===== config.mk =====
export PLATFORM = asap7
export DESIGN_NAME = multi_clock_divider
export DESIGN_NICKNAME = d
export VERILOG_FILES = /design/src/rtl/multi_clock_divider.sv
export SDC_FILE = /design/constraint.sdc
export NUM_CORES = 1
export LEC_CHECK = 0
export ABC_AREA = 1
export ABC_CLOCK_PERIOD_IN_PS = 680
export BUFFER_PORTS_ARGS = -buffer_cell BUFx2_ASAP7_75t_R
export CAP_MARGIN = 20
export CORE_MARGIN = 1.2
export CORE_UTILIZATION = 60
export CORNER = TC
export CTS_CLUSTER_DIAMETER = 10
export DETAILED_ROUTE_END_ITERATION = 8
export PLACE_DENSITY_LB_ADDON = 0.1
export SYNTH_ARGS = -nofsm -noshare
export SYNTH_HDL_FRONTEND = slang
export SYNTH_SLANG_ARGS = --single-unit

===== constraint.sdc =====
# times in ps, capacitances in fF
create_clock -name clk_in_i -period 680 [get_ports clk_in_i]
set_input_delay 68 -clock clk_in_i [delete_from_list [all_inputs] [get_ports clk_in_i]]
set_output_delay 68 -clock clk_in_i [all_outputs]
set_load 1 [all_outputs]

===== src/rtl/multi_clock_divider.sv =====
// multi_clock_divider: NUM_CH independent square-wave dividers with shadowed half-periods,
// per-channel enable, rising-edge tick strobe and a global phase-align sync.
module multi_clock_divider #(
    parameter int NUM_CH       = 4,
    parameter int CNT_W        = 32,
    parameter int DEFAULT_HALF = 50000,
    parameter int CH_W         = (NUM_CH > 1) ? $clog2(NUM_CH) : 1
) (
    input  logic              clk_in_i,
    input  logic              reset_i,
    input  logic [NUM_CH-1:0] en_i,
    input  logic              sync_i,
    input  logic              cfg_we_i,
    input  logic [CH_W-1:0]   cfg_ch_i,
    input  logic [CNT_W-1:0]  cfg_half_i,
    output logic [NUM_CH-1:0] clk_out_o,
    output logic [NUM_CH-1:0] tick_o,
    output logic [NUM_CH-1:0] pending_o
);
    genvar c;
    generate
        for (c = 0; c < NUM_CH; c++) begin : g_ch
            logic [CNT_W-1:0] cnt_q, cnt_d, act_q, act_d, shd_q, shd_d;
            logic pend_q, pend_d, clk_q, clk_d, tick_q, tick_d;
            logic wr, wrap, step;
            // Shadow only reaches the active half-period at a wrap or sync, so no runt halves.
            always_comb begin
                wr     = cfg_we_i && (cfg_ch_i == CH_W'(c));
                wrap   = cnt_q >= act_q;
                step   = en_i[c] && wrap && !sync_i;
                shd_d  = wr ? cfg_half_i : shd_q;
                pend_d = wr || (pend_q && !(sync_i || step));
                act_d  = ((sync_i || step) && pend_q) ? shd_q : act_q;
                cnt_d  = (sync_i || step) ? '0 : cnt_q + CNT_W'(en_i[c]);
                clk_d  = sync_i ? 1'b0 : step ? !clk_q : clk_q;
                tick_d = step && !clk_q;
            end
            always_ff @(posedge clk_in_i) begin
                if (reset_i) begin
                    cnt_q  <= '0;
                    act_q  <= CNT_W'(DEFAULT_HALF);
                    shd_q  <= CNT_W'(DEFAULT_HALF);
                    pend_q <= 1'b0;
                    clk_q  <= 1'b0;
                    tick_q <= 1'b0;
                end else begin
                    cnt_q  <= cnt_d;
                    act_q  <= act_d;
                    shd_q  <= shd_d;
                    pend_q <= pend_d;
                    clk_q  <= clk_d;
                    tick_q <= tick_d;
                end
            end
            assign clk_out_o[c] = clk_q;
            assign tick_o[c]    = tick_q;
            assign pending_o[c] = pend_q;
        end
    endgenerate
endmodule

==> results.md, run 1 <==
- Die Wd: between 20 and 30 um
- Pwr dens: roughly 4300 mW/mm^2
- Syn_area_per_cell: about 0.12 um^2
- First-pass GRT wire length: about 9.2 mm
- Chip height: between 20 and 30 um
- Synth Register Bits: 396
- Post-synthesis instance total: 2569
- Post-synthesis sequential area ratio: 36.6%
- Final number of setup-violating endpoints: 0
- Worst Hold Class: in -> reg
- IO Pins: 54
- Unique masters post-synth: 37
- Avg WL per Cell: approximately 2.1 um
- Data required, critical path: between 700 and 800 ps
- Setup TNS: 0 ps
- Fraction of layout cells with a size suffix above 1: around 20%
- Row Count: 84
- Status: complete, no violations
- Final hold violation count: 0
- Cell family with most CP delay: buffers and inverters
- Critical-path maximum fanout: 59
- Startpoint Class: input pin
- Worst slew pin tran: between 200 and 250 ps
- CTS H-tree lvls: 1
- GRT Overall Usage: a little over a tenth
- CP bufs+invs: 3
- Slowest stage cell, crit path: INVx1
- Leak Pwr: slightly above 0.3 uW
- Via density: a little over 7
- Core ar.: 518 um^2
- Die Footprint: roughly 640 um^2
- CP Data Arrival Time: ~600 ps
- Clock skew: roughly 11 ps
- Maximum capacitance violations: 0
- Final ANT Viol Nets: 0
- Crit Path Class: in -> reg
- Port-buffer cells: 53
- Tmin final: between 500 and 600 ps
- Clock root buffer: BUFx8
- Pin count of the biggest net entering global routing: 66
- Routed WL: roughly 5.8 mm
- Vias in the first global route: around 19000
- Crit-path cells: BUFx5, INVx4, NAND2x1, AO21x1, INVx1, AO21x1
- Netlist Area Pre-Place: around 320 um^2
- RSZ-0062 raised after global routing: false
- Nets: about 2600
- Starting density of the core: 60.9%
- Dpl hpwl: between 4 and 5 mm
- Setup bufs post-CTS: 0
- Slew Limit Headroom: 22.1%
- Tcrit/Tclk final: 76.4%
- Clk buf depth: 3
- Grt total ovfl: 0
- CP peak stage delay: approximately 110 ps
- Net Count, Synth: 2611
- Fmax: slightly below 2 GHz
- Clock transition at the registers of the reported paths: 16 ps
- GPL Wtd Cong: between 0.5 and 0.6
- VDD IR-drop max: approximately 2.0 mV
- Skew-Pair Late Insertion Delay: 95 ps
- Clk sink count: 396
- Drt pass-1 iters: 4
- Synth Warn #: 1
- Total CTS buffers: 23
- Worst Setup End Kind: register
- Area delta synth->final: 4.03%
- Initial DRC Count: between 300 and 400
- DR vias: ~20000
- Most numerous cell on the critical path: AO21x1
- CTS tree: done
- Diode count: 0
- Total power: roughly 1400 uW
- Drc violations: 0
- Slew Limit Fails: 0
[state kept, by name (all words and copies together) (netlist names)]
register,count
g_ch.pend_q,4
g_ch.act_q,128
g_ch.clk_q,4
g_ch.tick_q,4
g_ch.shd_q,128
g_ch.cnt_q,128
[cells in the mapped netlist, drive strengths merged]
master	n	share of area (%)
AO22	6	0.25
MAJ	46	1.9
OR2	12	0.33
OR3	27	0.75
NAND3	34	1.7
XNOR2	45	2.3
AND4	17	0.55
OAI21	155	5.7
OR5	2	0.074
OA21	77	2.5
OR4	15	0.49
OA211	26	0.96
AND2	80	2.2
AOI21	188	7.0
AOI211	4	0.22
NOR3	12	0.61
DFFHQN	396	37
OAI22	3	0.14
NAND2	296	8.2
XOR2	71	3.6
NOR2	237	6.8
AND3	117	3.3
AO21	124	3.4
INV	441	6.2
OA22	1	0.046
AND5	6	0.22
AOI22	8	0.37
BUF	123	3.5
[worst min-delay path, cell delays in order]
cell     delay (ps)
BUFx2            16
NAND2x1          13
AND3x1           18
[per-stage QoR]
stage	area [um^2]	setup WS (ps)	std cells	hold slack, ps	util (%)
2_1_floorplan	315	344	2569	50.7	-
3_3_place_gp	315	105	2683	52.0	60.8
3_5_place_dp	315	99.0	2685	52.5	60.9
4_1_cts	328	194	2747	0.307	63.3
5_1_grt	328	155	2752	6.56	63.3
6_report	328	161	2752	10.6	63.3
[path summary, 6_finish.rpt]
path	endpoint	cells past startpoint	slack, ps	startpoint
worst max-delay path	g_ch[1].pend_q	6	161	reset_i
worst min-delay path	g_ch[2].cnt_q[0]	3	11	en_i[2]
worst max register to register	g_ch[1].cnt_q[5]	11	188	g_ch[1].cnt_q[15]
worst min register to register	g_ch[0].shd_q[7]	1	52	g_ch[0].shd_q[7]
[power breakdown]
group / internal (uW) / switching [uW]
combinational: 41.6 / 71.3
clock: 313 / 256
sequential: 713 / 10.0
[repair_timing]
| item | in CTS | in global routing |
|---|---|---|
| resized for setup | 0 | 0 |
| endpoints found under the hold margin | 21 | 5 |
| hold buffers | 21 | 5 |
[layout make-up]
| class | count | area (um^2) |
|---|---|---|
| fill | 2820 | 190 |
| multi-input combinational | 1609 | 169 |
| sequential | 396 | 115 |
| inverter | 441 | 19.5 |
| clock buffer | 34 | 9.81 |
| timing repair buffer | 97 | 7.79 |
| tap | 168 | 4.90 |
| clock inverter | 7 | 1.17 |
[metal layers]
metal / global-route usage, % / vias to the layer above / wire (um) / share of wire (%)
M1: - / 8109 / - / -
M4: 1.99 / 82 / 434 / 7.5
M2: 24.0 / 10743 / 2150 / 37
M3: 24.5 / 642 / 3100 / 54
M6: 0 / 0 / 0 / 0
M5: 1.59 / 0 / 98 / 1.7
M7: 0 / - / 0 / 0
[placed cells by master (no fill, tap or decap), drive strengths merged, types with 4 or more instances in the layout]
cell    Yosys  routed
AOI22       8       8
AOI211      4       4
AO22        6       6
AND3      117     117
AOI21     188     188
OR4        15      15
OA21       77      77
BUF       123     131
NAND3      34      34
OR3        27      27
AND4       17      17
INV       441     446
XNOR2      45      45
DFFHQN    396     396
OA211      26      26
MAJ        46      46
NAND2     296     296
AND2       80      80
OR2        12      12
NOR2      237     237
XOR2       71      71
AO21      124     124
AND5        6       6
NOR3       12      12
OAI21     155     155
[kinds of logic (layout without fill, tap and decap cells)]
| family | Yosys count | after routing | share of synthesized area, % |
|---|---|---|---|
| xor+xnor | 116 | 116 | 5.92 |
| flops | 396 | 396 | 36.6 |
| fa+ha+maj | 46 | 46 | 1.91 |
| buf+inv | 564 | 579 | 9.66 |
| compound gates | 592 | 592 | 20.6 |
| simple gates | 855 | 855 | 25.3 |
Note: power is estimated with default switching activity, not from simulation.
==> run 2, diff against run 1 <==
--- a/config.mk
+++ b/config.mk
@@ -5,8 +5,8 @@
 export SDC_FILE = /design/constraint.sdc
 export NUM_CORES = 1
 export LEC_CHECK = 0
-export ABC_AREA = 1
-export ABC_CLOCK_PERIOD_IN_PS = 680
+export ABC_AREA = 0
+export ABC_CLOCK_PERIOD_IN_PS = 492
 export BUFFER_PORTS_ARGS = -buffer_cell BUFx2_ASAP7_75t_R
 export CAP_MARGIN = 20
 export CORE_MARGIN = 1.2
==> constraint.sdc (replaced) <==
# times in ps, capacitances in fF
create_clock -name clk_in_i -period 492 [get_ports clk_in_i]
set_input_delay 49.2 -clock clk_in_i [delete_from_list [all_inputs] [get_ports clk_in_i]]
set_output_delay 49.2 -clock clk_in_i [all_outputs]
set_load 1 [all_outputs]
==> run 2 against run 1 <==
Compared with the run above: sequential share of layout area increased by 3.2 points; cell area decreased by 8.3%; flip-flop and latch count unchanged; die area decreased by 8.6%; clock power increased by 41%.
==> results.md, run 2 <==
- Die Footprint: just under 600 um^2
- Post-synthesis sequential area ratio: about two fifths
- Setup TNS: 0 ps
- Fraction of layout cells with a size suffix above 1: about a third
- Die Wd: 24.2 um
- Synth Warn #: 1
- Fmax: 2.17 GHz
- Skew-Pair Late Insertion Delay: roughly 95 ps
- Unique masters post-synth: 36
- Critical-path maximum fanout: 5
- Status: complete, no violations
- Clk buf depth: 3
- GRT Overall Usage: between 10% and 20%
- Syn_area_per_cell: ~0.14 um^2
- Total power: about 2000 uW
- Worst Setup End Kind: register
- Post-synthesis instance total: around 2100
- Synth Register Bits: 396
- CP Data Arrival Time: 534 ps
- Dpl hpwl: roughly 3.7 mm
- Starting density of the core: 60.8%
- Final hold violation count: 0
- Final ANT Viol Nets: 0
- Core ar.: 470 um^2
- Grt total ovfl: 0
- Post-synth top area cell: DFFHQNx1
- Filler cells: 2421
- DR vias: around 19000
- Pin count of the biggest net entering global routing: 96
- Slew Limit Headroom: 28.4%
- Port-buffer cells: 53
- Netlist Area Pre-Place: ~290 um^2
- Synth Flop Type: DFFHQNx1
- Clock root buffer: BUFx8
- Row Count: 80
- Worst Hold Class: in -> reg
- Nets: 2151
- Tmin final: around 460 ps
- Leak Pwr: between 0.2 and 0.3 uW
- GPL Wtd Cong: between 0.5 and 0.6
- VDD IR-drop max: approximately 5.0 mV
- Final number of setup-violating endpoints: 0
- Worst slew pin tran: 229 ps
- Maximum capacitance violations: 0
- First-pass GRT wire length: 8.53 mm
- CTS tree: done
- Diode count: 0
- Synth top area share: between 40% and 50%
- Most common cell after layout, fill and taps aside: DFFHQNx1
- Via density: about 8.2
- Most frequent cells in the layout: DFFHQNx1, INVx1, OA211x2
- Synth async-reset ratio: 0%
- Vias in the first global route: roughly 17000
- Post-layout util: between 60 and 70%
- IO Pins: between 50 and 60
- Area delta synth->final: 5.35%
- Routed WL: ~5.5 mm
- Tcrit/Tclk final: 93.5%
- Drc violations: 0
- Top cells by instance count after synthesis: DFFHQNx1, INVx1, OA211x2
- Most frequent cell after synthesis: DFFHQNx1
- Drt pass-1 iters: 4
- PostCTS Resize Cnt: 0
- Pwr dens: 6470 mW/mm^2
- Data required, critical path: roughly 570 ps
- CTS H-tree lvls: 1
- RSZ-0062 raised after global routing: false
- Crit Path Class: reg -> reg
- Final hold slack: roughly 0.65 ps
- Net Count, Synth: 2152
- Synth top area cells: DFFHQNx1, OA211x2, XNOR2x2, NAND2x1, AND3x1
- CTS hold repair buffers: 27
- Avg WL per Cell: between 2 and 2.5 um
- Clock transition at the registers of the reported paths: roughly 20 ps
- Setup bufs post-CTS: 0
- Clk sink count: 396
- Initial DRC Count: 544
- Chip height: 24.2 um
- Largest regs: g_ch.act_q (128), g_ch.cnt_q (128), g_ch.shd_q (128)
- Total CTS buffers: 22
- Startpoint Class: register
- Clock skew: about 9.7 ps
- Slew Limit Fails: 0
-- run 2: cell count changes in the layout (fill, tap and decap cells not counted), moves of 40 or more --
cell	previous run	this run
XOR2x2	71	3
AO21x1	124	67
AOI211x1	4	48
OA21x2	77	37
AOI21x1	188	20
NAND2x1	296	198
OAI21x1	155	38
XNOR2x2	40	113
NOR2x1	224	13
INVx1	428	251
OR2x2	12	84
OA211x2	26	209
OR3x1	27	72
-- run 2: power breakdown --
group          total (uW)  leakage [uW]  switching, uW  internal (uW)
Sequential           1000        0.0869           17.1            983
Combinational         144         0.188           79.4           64.6
Clock                 803        0.0170            346            457
Total                1950         0.292            442           1500
-- run 2: final timing paths --
check                    from                end  slack, ps  cells past startpoint
max          g_ch[1].cnt_q[4]  g_ch[1].cnt_q[31]         32                      8
min            cfg_half_i[19]  g_ch[1].shd_q[19]        0.7                      2
min reg2reg  g_ch[3].shd_q[7]   g_ch[3].act_q[7]         53                      1
max reg2reg  g_ch[1].cnt_q[4]  g_ch[1].cnt_q[31]         32                      8
-- run 2: kinds of logic after synthesis --
kind of cell             after synthesis  synth area share, %
buffers and inverters                392                 7.43
flip-flops                           396                 40.4
XOR/XNOR                             117                 6.58
AO/OA/AOI/OAI                        544                 24.6
adder cells (fa/ha/maj)                9                0.413
AND/OR/NAND/NOR                      652                 20.6
-- run 2: through the flow --
stage / worst slack (ps) / cells / cell area [um^2]
after CTS: 32.7 / 2282 / 301
after global placement: 27.6 / 2214 / 287
after global routing: 23.7 / 2285 / 301
after detailed placement: 24.1 / 2215 / 287
after floorplan: 36.3 / 2110 / 286
final: 32.0 / 2285 / 301
-- run 2: worst max-delay path, cell delays in order, from the launching register on --
cell and delay (ps):
DFFHQNx1 67, OR2x2 33, OR5x1 63, OR5x1 64
OR5x1 62, OR2x2 35, OR4x1 42, OR5x1 54
AOI211x1 18
-- run 2: layer usage --
| layer | up-vias | global-route usage [%] | share of wire [%] | routed length (um) |
|---|---|---|---|---|
| M7 | - | 0 | 0 | 0 |
| M6 | 0 | 0 | 0 | 0 |
| M5 | 0 | 1.99 | 2.4 | 133 |
| M4 | 102 | 1.98 | 8.8 | 479 |
| M3 | 926 | 20.8 | 47 | 2550 |
| M2 | 10357 | 28.3 | 42 | 2290 |
| M1 | 7304 | - | - | - |
-- run 2: area by class of cell --
cell class / instances / area (um^2) / area share (%)
multi-input cells: 1322 / 149 / 49.5
flip-flops and latches: 396 / 115 / 38.4
inverters: 252 / 11.1 / 3.68
clock buffers: 33 / 10.3 / 3.42
repair buffers: 115 / 9.45 / 3.14
well taps: 160 / 4.67 / 1.55
clock inverters: 7 / 1.04 / 0.344
==> run 3, diff against run 2 <==
--- a/config.mk
+++ b/config.mk
@@ -15,6 +15,7 @@
 export CTS_CLUSTER_DIAMETER = 10
 export DETAILED_ROUTE_END_ITERATION = 8
 export PLACE_DENSITY_LB_ADDON = 0.1
+export REMOVE_ABC_BUFFERS = 1
 export SYNTH_ARGS = -nofsm -noshare
 export SYNTH_HDL_FRONTEND = slang
 export SYNTH_SLANG_ARGS = --single-unit
==> run 3 against run 2 <==
Compared with the run above: register-to-register slack worse by 2 ps; final cell count up 0.13%; highest routed layer is now M6; clock power down 12%; clock skew up 1.3 ps; non-clock buffer count up 3; count of clock-buffer cells in the layout unchanged; first-iteration DRC count down 2.6%; worst hold slack better by 3.5 ps.
==> results.md, run 3 (synthesized netlist as in run 2, its figures left out) <==
- Status: complete, no violations
- Clock transition at the registers of the reported paths: approximately 20 ps
- Clk buf depth: 3
- Tmin final: 462 ps
- Instance area after placement: 288 um^2
- DR vias: roughly 18000
- Largest regs: g_ch.act_q (128), g_ch.cnt_q (128), g_ch.shd_q (128)
- M4 routed WL: between 500 and 600 um
- DP Worst Slack: 41.8 ps
- Hold Path Cell Cnt: 3
- GPL Wtd Cong: ~0.56
- Crit-path cells: OR2x2, OR5x1, OR5x1, OR5x1, OR2x2, OR4x1, OR5x1, AOI211x1
- Clock skew: 11.0 ps
- Most numerous cell on the critical path: OR5x1
- Critical-path maximum fanout: 5
- Post-layout instance area: 299 um^2
- Pin count of the biggest net entering global routing: about 140
- Clock root buffer: BUFx8
- CP peak stage delay: just under 70 ps
- Die Wd: ~24 um
- Total power: about 1900 uW
- Port-buffer cells: 53
- Worst Hold Class: in -> reg
- Worst Reg-to-Reg Cells: 8
- Total CTS buffers: 23
- Worst slew pin tran: between 200 and 250 ps
- Routed WL: 5.59 mm
- Drc violations: 0
- Slew Limit Headroom: between 30% and 40%
- Clk sink count: ~400
- IO Pins: 54
- Slew Limit Fails: 0
- Grt total ovfl: 0
- First-pass GRT wire length: 8.75 mm
- Startpoint Class: register
- Drt pass-1 iters: 4
- Vias in the first global route: 16921
- Skew-Pair Late Insertion Delay: 96 ps
- Diode count: 0
- M3 routed WL: ~2.8 mm
- Most common cell after layout, fill and taps aside: DFFHQNx1
- Nets: about 2200
- Area delta synth->final: 4.78%
- Min-delay src: en_i[3]
- Worst Setup End Kind: register
- Starting density of the core: 60.8%
- Dpl hpwl: around 3.9 mm
- FF-to-FF Start: g_ch[1].cnt_q[1]
- Core ar.: around 470 um^2
- Sink of the worst hold path: g_ch[3].cnt_q[0]
- Setup slack, reg-to-reg: 30 ps
- Pwr dens: just over 6000 mW/mm^2
- Fmax: approximately 2.2 GHz
- Post-layout util: a little under two thirds
- Tcrit/Tclk final: 93.9%
- Avg WL per Cell: ~2.4 um
- Fraction of layout cells with a size suffix above 1: about a third
- Critical Path Start: g_ch[1].cnt_q[1]
- VDD IR-drop max: ~6.3 mV
- CTS tree: done
- R2r endpoint: g_ch[1].cnt_q[31]
- Final ANT Viol Nets: 0
- Final number of setup-violating endpoints: 0
- Routed length on M2: approximately 2.1 mm
- Slowest stage cell, crit path: DFFHQNx1
- Maximum capacitance violations: 0
- Crit Path Class: reg -> reg
- Initial DRC Count: 530
- Most frequent cells in the layout: DFFHQNx1, INVx1, OA211x2
- Final hold violation count: 0
- Chip height: roughly 24 um
- Data required, critical path: approximately 570 ps
- Row Count: 80
- GRT Overall Usage: about 11%
- Filler cells: about 2400
- Setup bufs post-CTS: 0
- Worst setup margin: 30.0 ps
- CTS H-tree lvls: 1
- PostCTS Resize Cnt: 0
- Leak Pwr: around 0.29 uW
- CP Data Arrival Time: roughly 540 ps
- Die Footprint: 586 um^2
- Via density: between 8 and 9
- RSZ-0062 raised after global routing: false
## run 3: area by class of cell
| cell class | instances | area [um^2] | share of cell area, % |
|---|---|---|---|
| multi-input cells | 1322 | 149 | 49.8 |
| flip-flops and latches | 396 | 115 | 38.6 |
| inverters | 252 | 11.1 | 3.70 |
| repair buffers | 118 | 9.81 | 3.28 |
| clock buffers | 33 | 8.47 | 2.83 |
| well taps | 160 | 4.67 | 1.56 |
| clock inverters | 7 | 0.860 | 0.287 |
## run 3: how the worst max path moves through the flow
stage	cells past startpoint	slack [ps]	to
final	8	30	g_ch[1].cnt_q[31]
after global routing	8	23	g_ch[1].cnt_q[31]
after CTS	8	37	g_ch[1].cnt_q[31]
after detailed placement	9	42	g_ch[2].cnt_q[29]
after global placement	9	44	g_ch[2].cnt_q[29]
after floorplan	3	-112	g_ch[2].clk_q
## run 3: timing repair
item	4_1_cts	5_1_grt
hold buffers	29	2
endpoints found under the setup margin	0	0
endpoints found under the hold margin	65	4
## run 3: layer usage
| metal | vias to the layer above | part of all wire (%) | track usage (%) |
|---|---|---|---|
| M6 | 0 | 0.054 | 0 |
| M5 | 2 | 2.3 | 1.86 |
| M1 | 7312 | - | - |
| M7 | - | 0 | 0 |
| M4 | 74 | 9.3 | 1.87 |
| M2 | 10265 | 37 | 26.9 |
| M3 | 820 | 51 | 23.9 |
## run 3: stage by stage
step | setup TNS (ps) | hold WS (ps) | instances
final | 0 | 4.17 | 2288
after global routing | 0 | 0.637 | 2288
after CTS | 0 | 0.00269 | 2286
after detailed placement | 0 | 57.9 | 2217
after global placement | 0 | 58.4 | 2216
after floorplan | -14405 | 44.5 | 1970
## run 3: power by group
part	switching (uW)	total (uW)	internal (uW)
combinational	80.9	146	64.6
sequential	16.7	1000	984
clock	343	709	366
total	441	1860	1410
## run 3: critical path, delay by kind of cell, from the launching register on
kind	cells	cell delay, ps
AND/OR/NAND/NOR	7	353
AO/OA/AOI/OAI	1	16
flip-flops	1	68
